File: config.mk
export PLATFORM = asap7
export DESIGN_NAME = hw_sw_mailbox
export DESIGN_NICKNAME = d
export VERILOG_FILES = /design/src/rtl/hw_sw_mailbox.sv
export SDC_FILE = /design/constraint.sdc
export NUM_CORES = 1
export LEC_CHECK = 0
export BUFFER_PORTS_ARGS = -buffer_cell BUFx2_ASAP7_75t_R
export CAP_MARGIN = 20
export CORE_ASPECT_RATIO = 0.75
export CORE_MARGIN = 1
export CORE_UTILIZATION = 40
export CORNER = BC
export CTS_BUF_LIST = BUFx4_ASAP7_75t_R BUFx8_ASAP7_75t_R
export CTS_CLUSTER_DIAMETER = 5
export DETAILED_ROUTE_END_ITERATION = 12
export GPL_ROUTABILITY_DRIVEN = 0
export GPL_TIMING_DRIVEN = 0
export PLACE_DENSITY = 0.71
export SKIP_CTS_REPAIR_TIMING = 1
export SYNTH_ARGS = -nofsm -noshare
export SYNTH_HDL_FRONTEND = slang
export SYNTH_SLANG_ARGS = --single-unit
File: constraint.sdc
# times in ps, capacitances in fF
create_clock -name clk_clk -period 295 [get_ports clk_clk]
set_clock_uncertainty 15 [all_clocks]
set_input_delay 29.5 -clock clk_clk [delete_from_list [all_inputs] [get_ports clk_clk]]
set_output_delay 29.5 -clock clk_clk [all_outputs]
set_load 2 [all_outputs]
File: src/rtl/hw_sw_mailbox.sv
// Software-to-hardware register mailbox: software fills shadow registers over
// Avalon-MM and requests a commit; all shadows are published to hw_data
// together on the next frame_sync, so the hardware never sees a half-update.
//
// state | meaning
// IDLE  | no commit pending; hw_data holds the last published set
// ARMED | commit requested; shadows are copied on the next frame_sync
module hw_sw_mailbox #(
  parameter int NUM_CH = 10,
  parameter int DATA_W = 32,
  parameter int SIG_W  = 2,
  parameter int ADDR_W = 5
) (
  input  logic                     clk_clk,
  input  logic                     reset_reset_n,
  input  logic [ADDR_W-1:0]        avs_address,
  input  logic                     avs_read,
  input  logic                     avs_write,
  input  logic [DATA_W-1:0]        avs_writedata,
  output logic [DATA_W-1:0]        avs_readdata,
  input  logic                     frame_sync,
  input  logic [SIG_W-1:0]         hw_sig_in,
  output logic [SIG_W-1:0]         sw_sig_out,
  output logic [NUM_CH*DATA_W-1:0] hw_data,
  output logic                     hw_update
);

  localparam logic [ADDR_W-1:0] A_CTRL   = ADDR_W'(NUM_CH);
  localparam logic [ADDR_W-1:0] A_HW_SIG = ADDR_W'(NUM_CH + 1);
  localparam logic [ADDR_W-1:0] A_FCNT   = ADDR_W'(NUM_CH + 2);

  typedef enum logic {IDLE = 1'b0, ARMED = 1'b1} state_t;

  state_t                    state_q, state_d;
  logic [NUM_CH*DATA_W-1:0]  shadow_q;
  logic [SIG_W-1:0]          hw_sig_q;
  logic [DATA_W-1:0]         frame_cnt_q;
  logic [DATA_W-1:0]         rd_data;
  logic                      ctrl_wr, commit_req, abort_req, copy_now;
  logic                      unused_wdata;

  // Only CTRL bits 0, 1 and the signal field carry meaning on writes to CTRL.
  assign unused_wdata = ^avs_writedata;

  assign ctrl_wr    = avs_write && (avs_address == A_CTRL);
  assign abort_req  = ctrl_wr && avs_writedata[1];
  assign commit_req = ctrl_wr && avs_writedata[0] && !avs_writedata[1];

  // Commit FSM: abort always beats both commit and a coincident frame_sync.
  always_comb begin
    state_d  = state_q;
    copy_now = 1'b0;
    case (state_q)
      IDLE: begin
        if (commit_req) state_d = ARMED;
      end
      ARMED: begin
        if (abort_req) begin
          state_d = IDLE;
        end else if (frame_sync) begin
          state_d  = IDLE;
          copy_now = 1'b1;
        end
      end
      default: state_d = IDLE;
    endcase
  end

  // State register.
  always_ff @(posedge clk_clk or negedge reset_reset_n) begin
    if (!reset_reset_n) state_q <= IDLE;
    else                state_q <= state_d;
  end

  // Shadow writes; a write in the copy cycle lands after the copy reads the old value.
  always_ff @(posedge clk_clk or negedge reset_reset_n) begin
    if (!reset_reset_n) begin
      shadow_q <= '0;
    end else begin
      for (int k = 0; k < NUM_CH; k++) begin
        if (avs_write && (avs_address == ADDR_W'(k)))
          shadow_q[k*DATA_W +: DATA_W] <= avs_writedata;
      end
    end
  end

  // Atomic publish of every shadow plus the one-cycle update strobe.
  always_ff @(posedge clk_clk or negedge reset_reset_n) begin
    if (!reset_reset_n) begin
      hw_data   <= '0;
      hw_update <= 1'b0;
    end else begin
      hw_update <= copy_now;
      if (copy_now) hw_data <= shadow_q;
    end
  end

  // Signal bits, hardware status capture and frame counter.
  always_ff @(posedge clk_clk or negedge reset_reset_n) begin
    if (!reset_reset_n) begin
      sw_sig_out  <= '0;
      hw_sig_q    <= '0;
      frame_cnt_q <= '0;
    end else begin
      hw_sig_q <= hw_sig_in;
      if (ctrl_wr)    sw_sig_out  <= avs_writedata[8 +: SIG_W];
      if (frame_sync) frame_cnt_q <= frame_cnt_q + 1'b1;
    end
  end

  // Read decode; unmapped addresses return zero.
  always_comb begin
    rd_data = '0;
    for (int k = 0; k < NUM_CH; k++) begin
      if (avs_address == ADDR_W'(k)) rd_data = shadow_q[k*DATA_W +: DATA_W];
    end
    if (avs_address == A_CTRL) begin
      rd_data[0]          = (state_q == ARMED);
      rd_data[8 +: SIG_W] = sw_sig_out;
    end
    if (avs_address == A_HW_SIG) rd_data[SIG_W-1:0] = hw_sig_q;
    if (avs_address == A_FCNT)   rd_data = frame_cnt_q;
  end

  // Registered read data, held between reads.
  always_ff @(posedge clk_clk or negedge reset_reset_n) begin
    if (!reset_reset_n)  avs_readdata <= '0;
    else if (avs_read)   avs_readdata <= rd_data;
  end

endmodule

# Word level (Yosys, flattened, before mapping)
# Cells that the tools add are included.
# Widths: inputs -> output; s select.
# word_totals
ff_bits	710
latch_bits	0
mem_bits_rw	0
rom_bits	0
inputBits	44
output_inout_bits	355
wordCells	68
mem_count	0
# op_classes
n_addsub	1
n_mul	0
n_div	0
n_lt_le_gt_ge	0
eq_ne	12
shifts	0
mux	21
bitwise_logic	1
n_reduce_logical	16
# op_table
op	n
$mux 32	11
$add 32x1->32 const B	1
$eq 5x4->1 const B	5
$eq 5x3->1 const B	4
$logic_and 1x1->1	14
$eq 5x2->1 const B	2
$mux 1	7
$eq 5x1->1 const B	1
$logic_not 5->1	1
$mux 2	2
$pmux 1 s2	1
$logic_not 1->1	1
$not 1->1	1

# Longest topological paths before layout
# Gate-level depths: netlist of the first run.
# logic_depth
ltp_word	14
ltp_mapped	10
ltp_nobuf	7

# Worst setup path before layout of the first run
# Ideal clock, no wire load.
# synth_path
path_kind	register -> register
startpoint	register frame_cnt_q[7]
endpoint	register frame_cnt_q[21]
setup_time_ps	14.7
arrival_ps	229.1
t_required_ps	265.3
path_slack_ps	36.3
stages_incl_launch_ff	7
path_buffers	0
period_less_slack_ps	258.7
cell_sequence	DFFASRHQNx1 OR4x1 OR3x1 OR4x1 OR3x2 OR3x1 XOR2x2
# synth_between
elab_chain_cells	1
# synth_lines
element	line_no	source
from (decl)	37	logic [DATA_W-1:0] frame_cnt_q;
from (signal assigned)	107	if (frame_sync) frame_cnt_q <= frame_cnt_q + 1'b1;
$add 32x1->32	107	
# Every way passes these cells.
# A chain may end at the register's enable or synchronous reset.

# Worst setup path after layout of the first run
# Ends and elaborated chain as after synthesis.

==> results of run 1 <==
[layer usage]
| metal | track usage (%) | part of all wire (%) | vias up | wire length [µm] |
|---|---|---|---|---|
| M7 | 0 | 0 | - | 0 |
| M6 | 0 | 0 | 0 | 0 |
| M5 | 3.48 | 4.0 | 2 | 583 |
| M4 | 4.72 | 15 | 522 | 2240 |
| M3 | 24.6 | 47 | 3407 | 6860 |
| M2 | 29.8 | 33 | 20333 | 4850 |
| M1 | - | - | 11798 | - |
[per-stage QoR]
stage               power [W]  cells  area, µm²  setup TNS (ps)  util, %
CTS                    0.0107   4517        565               0     48.5
global placement      0.00750   4337        537         -473160     46.1
global route           0.0111   4701        579               0     49.7
finish                 0.0108   4701        579               0     49.7
floorplan             0.00656   3697        502               0        -
detailed placement    0.00734   4343        539           -1778     46.3
[registers in the layout, summed over array words and instances (netlist names)]
signal        count
hw_update         1
hw_sig_q          2
sw_sig_out        2
hw_data         320
avs_readdata     32
state_q           1
shadow_q        320
frame_cnt_q      32
[synth_stat cells]
master / count / area [µm²]
OR3x2: 4 / 0.408
OA33x2: 15 / 2.19
AND2x2: 18 / 1.57
NAND2x1: 391 / 34.2
OAI21x1: 9 / 1.05
INVx2: 3 / 0.175
OA222x2: 46 / 8.05
BUFx3: 72 / 6.30
AOI22x1: 18 / 2.62
OR4x1: 16 / 1.63
NAND3x1: 7 / 1.12
AND4x1: 1 / 0.102
AND3x1: 18 / 1.57
OR4x2: 1 / 0.117
OR2x2: 10 / 0.875
AOI21x1: 13 / 1.52
AO32x1: 18 / 2.10
BUFx6f: 11 / 1.60
AND2x4: 1 / 0.146
OA22x2: 28 / 4.08
OR3x1: 36 / 3.15
NOR3x2: 1 / 0.292
BUFx2: 134 / 9.77
BUFx4f: 3 / 0.350
NOR2x1: 263 / 23.0
AO21x1: 271 / 23.7
AO222x2: 1 / 0.175
NAND2x2: 1 / 0.146
OA211x2: 48 / 5.60
XNOR2x2: 3 / 0.481
NOR2x2: 7 / 1.02
OR5x1: 4 / 0.467
OA21x2: 410 / 41.8
INVx3: 1 / 0.0729
DFFASRHQNx1: 710 / 269
INVx1: 364 / 15.9
XOR2x2: 22 / 3.53
TIEHIx1: 1 / 0.0437
AO221x1: 8 / 1.17
[power by group]
part           leakage [nW]  switching [W]  internal [W]
clock                  21.0        0.00151       0.00192
combinational           184        0.00115       0.00126
sequential             87.4       0.000670       0.00431
total                   292        0.00333       0.00749
[cell families (layout without fill, tap and decap cells)]
logic type | count (synthesis) | after routing | share of synthesized area [%]
AO/OA/AOI/OAI | 885 | 885 | 20.0
AND/OR/NAND/NOR | 779 | 779 | 14.8
flip-flops | 710 | 710 | 57.1
buffers and inverters | 588 | 1319 | 7.25
XOR/XNOR | 25 | 25 | 0.851
other | 1 | 710 | 0.00928
[worst max-delay path, cell delays in order, from the launching register on]
cell and delay [ps]:
DFFASRHQNx1 53, OR4x1 31, OR3x1 35, OR4x2 45, OR3x2 34, OR3x1 26, XOR2x2 26
[worst min-delay path by stage]
stage	endpoint	slack, ps
after floorplan	avs_readdata[0]$_DFFE_PN0P_	-2
after global placement	hw_sig_q[1]$_DFF_PN0_	16
after detailed placement	hw_sig_q[1]$_DFF_PN0_	16
after CTS	hw_sig_q[1]$_DFF_PN0_	-68
after global routing	hw_data[20]$_DFFE_PN0P_	-60
final	hw_data[148]$_DFFE_PN0P_	-55
[cell type report]
cell class | instances | area share [%]
Clock buffer | 128 | 3.68
Tie cell | 710 | 5.37
Tap cell | 273 | 1.38
Inverter | 368 | 2.79
Timing Repair Buffer | 557 | 7.39
Multi-Input combinational cell | 1689 | 29.0
Sequential cell | 710 | 46.5
Clock inverter | 46 | 0.751
Buffer | 220 | 3.11
==> results_dict.tcl, run 1 <==
set metrics [dict create \
    die_w_um 41.6 \
    critical_path_class "reg -> reg" \
    clock_sinks 710 \
    drtIter0Drc 1139 \
    track_usage_pct 12.7 \
    cts_tree "built" \
    drt_pass1_iterations 5 \
    rrSetupSlack_ps 6 \
    cts.path.max_buffers 3 \
    clk_latency_ps 78 \
    dieHeight_um 31.7 \
    drive_above_1_share_pct 35.5 \
    grt_pass1_vias 29746 \
    wl_per_cell_um 3.09 \
    yosys_warnings 1 \
    ys_ff_latch 710 \
    leakagePower_nw 292 \
    drt-total-wl_um 14500 \
    rows 109 \
    cts-buffers-inserted 97 \
    nets 4397 \
    syn2layout_area_growth_pct 22.8 \
    rr_worst_depth 6 \
    fin_crit_ps 289 \
    via_count 36062 \
    hold_path.class "in -> async" \
    maxCapViolations 0 \
    layout_common_cells "DFFASRHQNx1, TIEHIx1, BUFx2" \
    core_area_um2 1160 \
    rsz0062_at_grt "false" \
    register_area_um2 269 \
    diodes 0 \
    syn-cell-area_um2 471 \
    finalSetupViolCount 0 \
    route.detailed.drc 0 \
    grt_max_degree 125 \
    synth-seq-area-share_pct 57.1 \
    cp-endpoint "frame_cnt_q[21]$_DFFE_PN0P_" \
    gr-total-overflow 0 \
    cts-root-buf "BUFx8" \
    hpwl_um 11100 \
    io_pins 399 \
    grt_pass1_wl_um 19900 \
    power.density_nw_per_um2 18700 \
    yosysUniqueCellTypes 39 \
    cp-startpoint "frame_cnt_q[7]$_DFFE_PN0P_" \
    vdd_drop_max_mv 5.77 \
    worst_pin_slew_ps 255 \
    place_ws_ps -14.1 \
    crit_arrival_ps 334 \
    cts.clk_slew.worst_paths_ps 13 \
    antenna_left 0 \
    initial_utilization_pct 40.5 \
    final.setup.worst_slack_ps 6.34 \
    dieArea_um2 1320 \
    outcome "finished, violations left" \
    n_fill_cell 5901 \
    hold_viol 64 \
    timing.fmax_ghz 3.46 \
    avgSynthCellArea_um2 0.158 \
    whs_ps -54.8 \
    multi_input_comb_area_um2 168 \
    crit_path_start_kind "flop" \
    h-tree-depth 3 \
    crit_required_ps 340 \
    slew_violations 0 \
    synth_cells 2988 \
    numPortBuffers 367 \
    slew_headroom_pct 20.3 \
    violations "negative hold slack" \
    critPathCaptureType "flop" \
    cp_max_fo 6 \
    fin_crit_sh_pct 97.8 \
    reg2reg_from "frame_cnt_q[7]$_DFFE_PN0P_" \
    viasPerCell 7.67 \
    reg2reg_to "frame_cnt_q[21]$_DFFE_PN0P_" \
]
Power figures use the tool's default switching activity.
==> inputs of run 2 (changes only) <==
--- a/config.mk
+++ b/config.mk
@@ -8,7 +8,6 @@
 export BUFFER_PORTS_ARGS = -buffer_cell BUFx2_ASAP7_75t_R
 export CAP_MARGIN = 20
 export CORE_ASPECT_RATIO = 0.75
-export CORE_MARGIN = 1
 export CORE_UTILIZATION = 40
 export CORNER = BC
 export CTS_BUF_LIST = BUFx4_ASAP7_75t_R BUFx8_ASAP7_75t_R
@@ -16,7 +15,7 @@
 export DETAILED_ROUTE_END_ITERATION = 12
 export GPL_ROUTABILITY_DRIVEN = 0
 export GPL_TIMING_DRIVEN = 0
-export PLACE_DENSITY = 0.71
+export PLACE_DENSITY = 0.73
 export SKIP_CTS_REPAIR_TIMING = 1
 export SYNTH_ARGS = -nofsm -noshare
 export SYNTH_HDL_FRONTEND = slang
==> constraint.sdc (replaced) <==
# times in ps, capacitances in fF
create_clock -name clk_clk -period 240 [get_ports clk_clk]
set_clock_uncertainty 15 [all_clocks]
set_input_delay 24 -clock clk_clk [delete_from_list [all_inputs] [get_ports clk_clk]]
set_output_delay 24 -clock clk_clk [all_outputs]
set_load 2 [all_outputs]
==> run 2 against run 1 <==
Effect of this change: the flow finishes with violations (negative setup slack); count of clock-buffer cells in the layout shrank 5; sequential power rose by 23%; cell count rose by 0.79%; global-route usage increased by 0.082 points; hold slack improved by 56 ps.
==> results_dict.tcl, run 2 (same netlist as run 1, synthesis figures left out) <==
set metrics [dict create \
    cts_tree "built" \
    grt_max_degree 129 \
    nets 4433 \
    leakagePower_nw 297 \
    clkPwrFrac_pct 31.3 \
    dieArea_um2 1320 \
    numPortBuffers 367 \
    grt_pass1_vias 29913 \
    place_ws_ps -59.2 \
    crit_path_start_kind "flop" \
    cts.clk_slew.worst_paths_ps 11 \
    placed_area_um2 540 \
    register_area_um2 269 \
    dieHeight_um 31.7 \
    slew_headroom_pct 10.3 \
    reg2reg_from "frame_cnt_q[7]$_DFFE_PN0P_" \
    dp.cells 4343 \
    initial_utilization_pct 40.5 \
    power_frac_comb_pct 22.8 \
    p_switching_w 0.00414 \
    worst-path-buf-inv 0 \
    h-tree-depth 3 \
    timing.fmax_ghz 3.67 \
    slowest_delay_ps 53 \
    syn2layout_area_growth_pct 23.6 \
    power.density_nw_per_um2 22900 \
    fin_cells 4738 \
    cts.path.max_buffers 3 \
    maxCapViolations 0 \
    drive_above_1_share_pct 36.1 \
    cts-buffers-inserted 96 \
    drt-total-wl_um 14800 \
    fin_crit_sh_pct 113 \
    layout_common_cells "DFFASRHQNx1, TIEHIx1, BUFx2" \
    antenna_left 0 \
    via_count 36548 \
    clock_sinks 710 \
    track_usage_pct 12.8 \
    intPower_w 0.00918 \
    critical_path_class "reg -> reg" \
    diodes 0 \
    grt_pass1_wl_um 20100 \
    hpwl_um 11100 \
    slowest_stage "DFFASRHQNx1" \
    final_area_um2 583 \
    n_fill_cell 5824 \
    vdd_drop_max_mv 6.32 \
    final.setup.worst_slack_ps -32.2 \
    worst_pin_slew_ps 287 \
    core_area_um2 1160 \
    drtIter0Drc 960 \
    finalSetupViolCount 111 \
    worstPathCellList "OR4x1 -> OR3x2 -> OR4x2 -> OR3x2 -> OR3x1 -> XOR2x2" \
    rr_worst_depth 6 \
    setup-tns-final_ps -1919 \
    critPathCaptureType "flop" \
    cp_max_fo 5 \
    rows 109 \
    cpMostUsedCell "OR3x2" \
    gr-total-overflow 0 \
    crit_arrival_ps 316 \
    io_pins 399 \
    viasPerCell 7.71 \
    hold_path.class "in -> async" \
    die_w_um 41.6 \
    drt_pass1_iterations 4 \
    swShare_pct 31.1 \
    slew_violations 0 \
    fin_crit_ps 272 \
    critical_path_depth 6 \
    route.detailed.drc 0 \
    violations "negative setup slack" \
    wl_per_cell_um 3.11 \
    clk_latency_ps 78 \
    reg_top3 "hw_data x320, shadow_q x320" \
    multi_input_comb_area_um2 168 \
    crit_required_ps 284 \
    rrSetupSlack_ps -32 \
    power_frac_seq_pct 45.9 \
    rsz0062_at_grt "true" \
    reg2reg_to "frame_cnt_q[21]$_DFFE_PN0P_" \
    cp_top_family "simple AND/OR/NAND/NOR gates" \
    hold_viol 0 \
    outcome "finished, violations left" \
    cts-root-buf "BUFx8" \
]
## run 2: stage by stage
step / total power [W] / util [%] / hold slack (ps)
6_report: 0.0133 / 50.0 / 1.53
5_1_grt: 0.0136 / 50.0 / 2.47
4_1_cts: 0.0131 / 48.4 / -76.5
3_5_place_dp: 0.00903 / 46.3 / 10.1
3_3_place_gp: 0.00922 / 46.1 / 10.2
2_1_floorplan: 0.00807 / - / -7.90
## run 2: worst register-to-register path: cells and delay by family, from the launching register on
kind	cells	stage delay (ps)
AND/OR/NAND/NOR	5	161
flip-flops	1	53
XOR/XNOR	1	25
## run 2: power by group through the flow
stage / Clock, W / Combinational (W) / Sequential (W)
after global placement: 0 / 0.00280 / 0.00642
after detailed placement: 0 / 0.00285 / 0.00618
after floorplan: 0 / 0.00205 / 0.00602
after CTS: 0.00416 / 0.00286 / 0.00609
final: 0.00417 / 0.00304 / 0.00611
after global routing: 0.00432 / 0.00317 / 0.00614
## run 2: worst max-delay path by stage
stage	startpoint	end	slack, ps
after floorplan	frame_cnt_q[6]$_DFFE_PN0P_	frame_cnt_q[21]$_DFFE_PN0P_	-14
after global placement	reset_reset_n	hw_data[294]$_DFFE_PN0P_	-787
after detailed placement	avs_write	hw_data[303]$_DFFE_PN0P_	-59
after CTS	frame_cnt_q[7]$_DFFE_PN0P_	frame_cnt_q[21]$_DFFE_PN0P_	-39
after global routing	frame_cnt_q[7]$_DFFE_PN0P_	frame_cnt_q[21]$_DFFE_PN0P_	-34
final	frame_cnt_q[7]$_DFFE_PN0P_	frame_cnt_q[21]$_DFFE_PN0P_	-32
## run 2: cell type report
class                   count  area share, %
well taps                 273           1.37
multi-input cells        1689           28.8
plain buffers             220           3.17
flip-flops and latches    710           46.2
inverters                 368           2.78
tie cells                 710           5.33
clock inverters            51          0.741
repair buffers            594           8.07
clock buffers             123           3.52
## run 2: per-layer routing
layer  up-vias  track usage, %  wire [µm]
M5          20            4.00        594
M6           0               0          7
M1       11871               -          -
M2       20599            29.4       4760
M4         541            5.23       2350
M7           -               0          0
M3        3517            24.6       7040
==> inputs of run 3 (changes only) <==
--- a/config.mk
+++ b/config.mk
@@ -8,14 +8,14 @@
 export BUFFER_PORTS_ARGS = -buffer_cell BUFx2_ASAP7_75t_R
 export CAP_MARGIN = 20
 export CORE_ASPECT_RATIO = 0.75
-export CORE_UTILIZATION = 40
+export CORE_UTILIZATION = 55
 export CORNER = BC
 export CTS_BUF_LIST = BUFx4_ASAP7_75t_R BUFx8_ASAP7_75t_R
 export CTS_CLUSTER_DIAMETER = 5
 export DETAILED_ROUTE_END_ITERATION = 12
 export GPL_ROUTABILITY_DRIVEN = 0
 export GPL_TIMING_DRIVEN = 0
-export PLACE_DENSITY = 0.73
+export PLACE_DENSITY = 0.91
 export SKIP_CTS_REPAIR_TIMING = 1
 export SYNTH_ARGS = -nofsm -noshare
 export SYNTH_HDL_FRONTEND = slang
==> run 3 against run 2 <==
Effect of this change: sequential share of layout area up 0.30 points; highest routed layer is now M7; the run still ends with negative setup slack unresolved; global-route usage up 3.6 points; core utilization up 18 points; via count up 0.92%; fmax up 5.3%; combinational power about the same; largest power group unchanged; power down 0.75%.
==> results_dict.tcl, run 3 (same netlist as run 1, synthesis figures left out) <==
set metrics [dict create \
    power_frac_comb_pct 23.1 \
    swShare_pct 30.6 \
    slowest_delay_ps 54 \
    clkPwrFrac_pct 30.6 \
    via_count 36885 \
    cp_top_family "simple AND/OR/NAND/NOR gates" \
    violations "negative setup slack" \
    grt_pass1_vias 30427 \
    crit_arrival_ps 301 \
    numPortBuffers 367 \
    n_fill_cell 3738 \
    utilization_pct 68.3 \
    p_switching_w 0.00404 \
    h-tree-depth 3 \
    cts-buffers-inserted 87 \
    clk_latency_ps 76 \
    worstPathCellList "OR5x1 -> BUFx6f -> OR4x1 -> OR2x2 -> OR5x1 -> XOR2x2" \
    fin_crit_ps 259 \
    cts-root-buf "BUFx8" \
    cts_tree "built" \
    drtIter0Drc 1322 \
    cpMostUsedCell "OR5x1" \
    grt_pass1_wl_um 19100 \
    power_frac_seq_pct 46.2 \
    rows 93 \
    slew_headroom_pct 5.40 \
    dieArea_um2 979 \
    vdd_drop_max_mv 6.47 \
    layout_common_cells "DFFASRHQNx1, TIEHIx1, BUFx2" \
    core_area_um2 847 \
    hold_viol 0 \
    hpwl_um 10500 \
    reg_top3 "hw_data x320, shadow_q x320" \
    worst-path-buf-inv 1 \
    initial_utilization_pct 55.6 \
    crit_path_start_kind "flop" \
    rsz0062_at_grt "true" \
    cts.path.max_buffers 3 \
    outcome "finished, violations left" \
    fin_crit_sh_pct 108 \
    critical_path_class "reg -> reg" \
    dieHeight_um 27.4 \
    syn2layout_area_growth_pct 22.8 \
    io_pins 399 \
    grt_max_degree 122 \
    final.setup.worst_slack_ps -18.6 \
    track_usage_pct 16.4 \
    wl_per_cell_um 3.00 \
    nets 4417 \
    die_w_um 35.8 \
    power.density_nw_per_um2 22800 \
    clock_sinks 710 \
    drt-total-wl_um 14000 \
    finalSetupViolCount 13 \
    drt_pass1_iterations 4 \
    cts.clk_slew.worst_paths_ps 12 \
    cp_max_fo 7 \
    timing.fmax_ghz 3.87 \
    leakagePower_nw 294 \
    route.detailed.drc 0 \
    slowest_stage "DFFASRHQNx1" \
    gr-total-overflow 0 \
    drive_above_1_share_pct 35.7 \
    crit_required_ps 282 \
    hold_path.class "in -> reg" \
    diodes 0 \
    intPower_w 0.00917 \
    maxCapViolations 0 \
    whs_ps 1.52 \
    slew_violations 0 \
    antenna_left 0 \
    critPathCaptureType "flop" \
    worst_pin_slew_ps 303 \
    viasPerCell 7.89 \
]
-- run 3: changes by cell type in the layout (fill, tap and decap cells not counted), moves of 4 or more --
cell	delta
BUFx16f	-5
INVx4	-13
INVx5	-4
BUFx3	+22
BUFx2	-14
BUFx4f	-8
-- run 3: final timing paths --
kind / end / slack [ps] / start / depth (start not counted)
max in group asynchronous: shadow_q[114]$_DFFE_PN0P_ / 32 / reset_reset_n / 7
worst min-delay path: shadow_q[179]$_DFFE_PN0P_ / 2 / avs_writedata[19] / 5
worst max-delay path: frame_cnt_q[30]$_DFFE_PN0P_ / -19 / frame_cnt_q[0]$_DFFE_PN0P_ / 6
worst min register to register: avs_readdata[2]$_DFFE_PN0P_ / 24 / avs_readdata[2]$_DFFE_PN0P_ / 1
min in group asynchronous: hw_data[253]$_DFFE_PN0P_ / 8 / reset_reset_n / 5
worst max register to register: frame_cnt_q[30]$_DFFE_PN0P_ / -19 / frame_cnt_q[0]$_DFFE_PN0P_ / 6
-- run 3: through the flow --
stage               cells  TNS, ps  power [W]  setup WS [ps]  cell area, µm²
finish               4676     -108     0.0132          -18.6             579
global route         4676     -120     0.0135          -19.8             579
CTS                  4462     -179     0.0129          -37.2             562
detailed placement   4303   -15199    0.00900          -42.8             539
global placement     4297  -499216    0.00916           -771             536
floorplan            3697    -26.1    0.00807          -13.9             502
-- run 3: final cells by class --
cell class / count / area [µm²] / area share (%)
inverters: 368 / 16.2 / 2.79
clock inverters: 34 / 3.09 / 0.534
multi-input cells: 1689 / 168 / 29.0
tie cells: 710 / 31.1 / 5.36
well taps: 233 / 6.79 / 1.17
repair buffers: 587 / 45.8 / 7.90
flip-flops and latches: 710 / 269 / 46.5
clock buffers: 125 / 20.8 / 3.60
plain buffers: 220 / 18.0 / 3.12
-- run 3: per-layer routing --
| layer | vias to the layer above | global-route usage (%) | wire length, µm | share of wire (%) |
|---|---|---|---|---|
| M6 | 10 | 0 | 30 | 0.21 |
| M5 | 32 | 4.18 | 540 | 3.8 |
| M4 | 591 | 8.85 | 3380 | 24 |
| M3 | 4886 | 30.2 | 6370 | 45 |
| M1 | 11833 | - | - | - |
| M7 | - | 0.138 | 21 | 0.15 |
| M2 | 19533 | 38.4 | 3700 | 26 |
-- run 3: tightest hold or removal path, delay by kind of cell --
| family | cells | cell delay (ps) |
|---|---|---|
| buf+inv | 4 | 58 |
| compound gates | 1 | 20 |
-- run 3: power by group through the flow --
stage | clock network [W] | registers, W | logic, W
after global routing | 0.00416 | 0.00614 | 0.00317
final | 0.00405 | 0.00611 | 0.00306
after global placement | 0 | 0.00639 | 0.00277
after floorplan | 0 | 0.00602 | 0.00205
after CTS | 0.00401 | 0.00609 | 0.00285
after detailed placement | 0 | 0.00617 | 0.00283
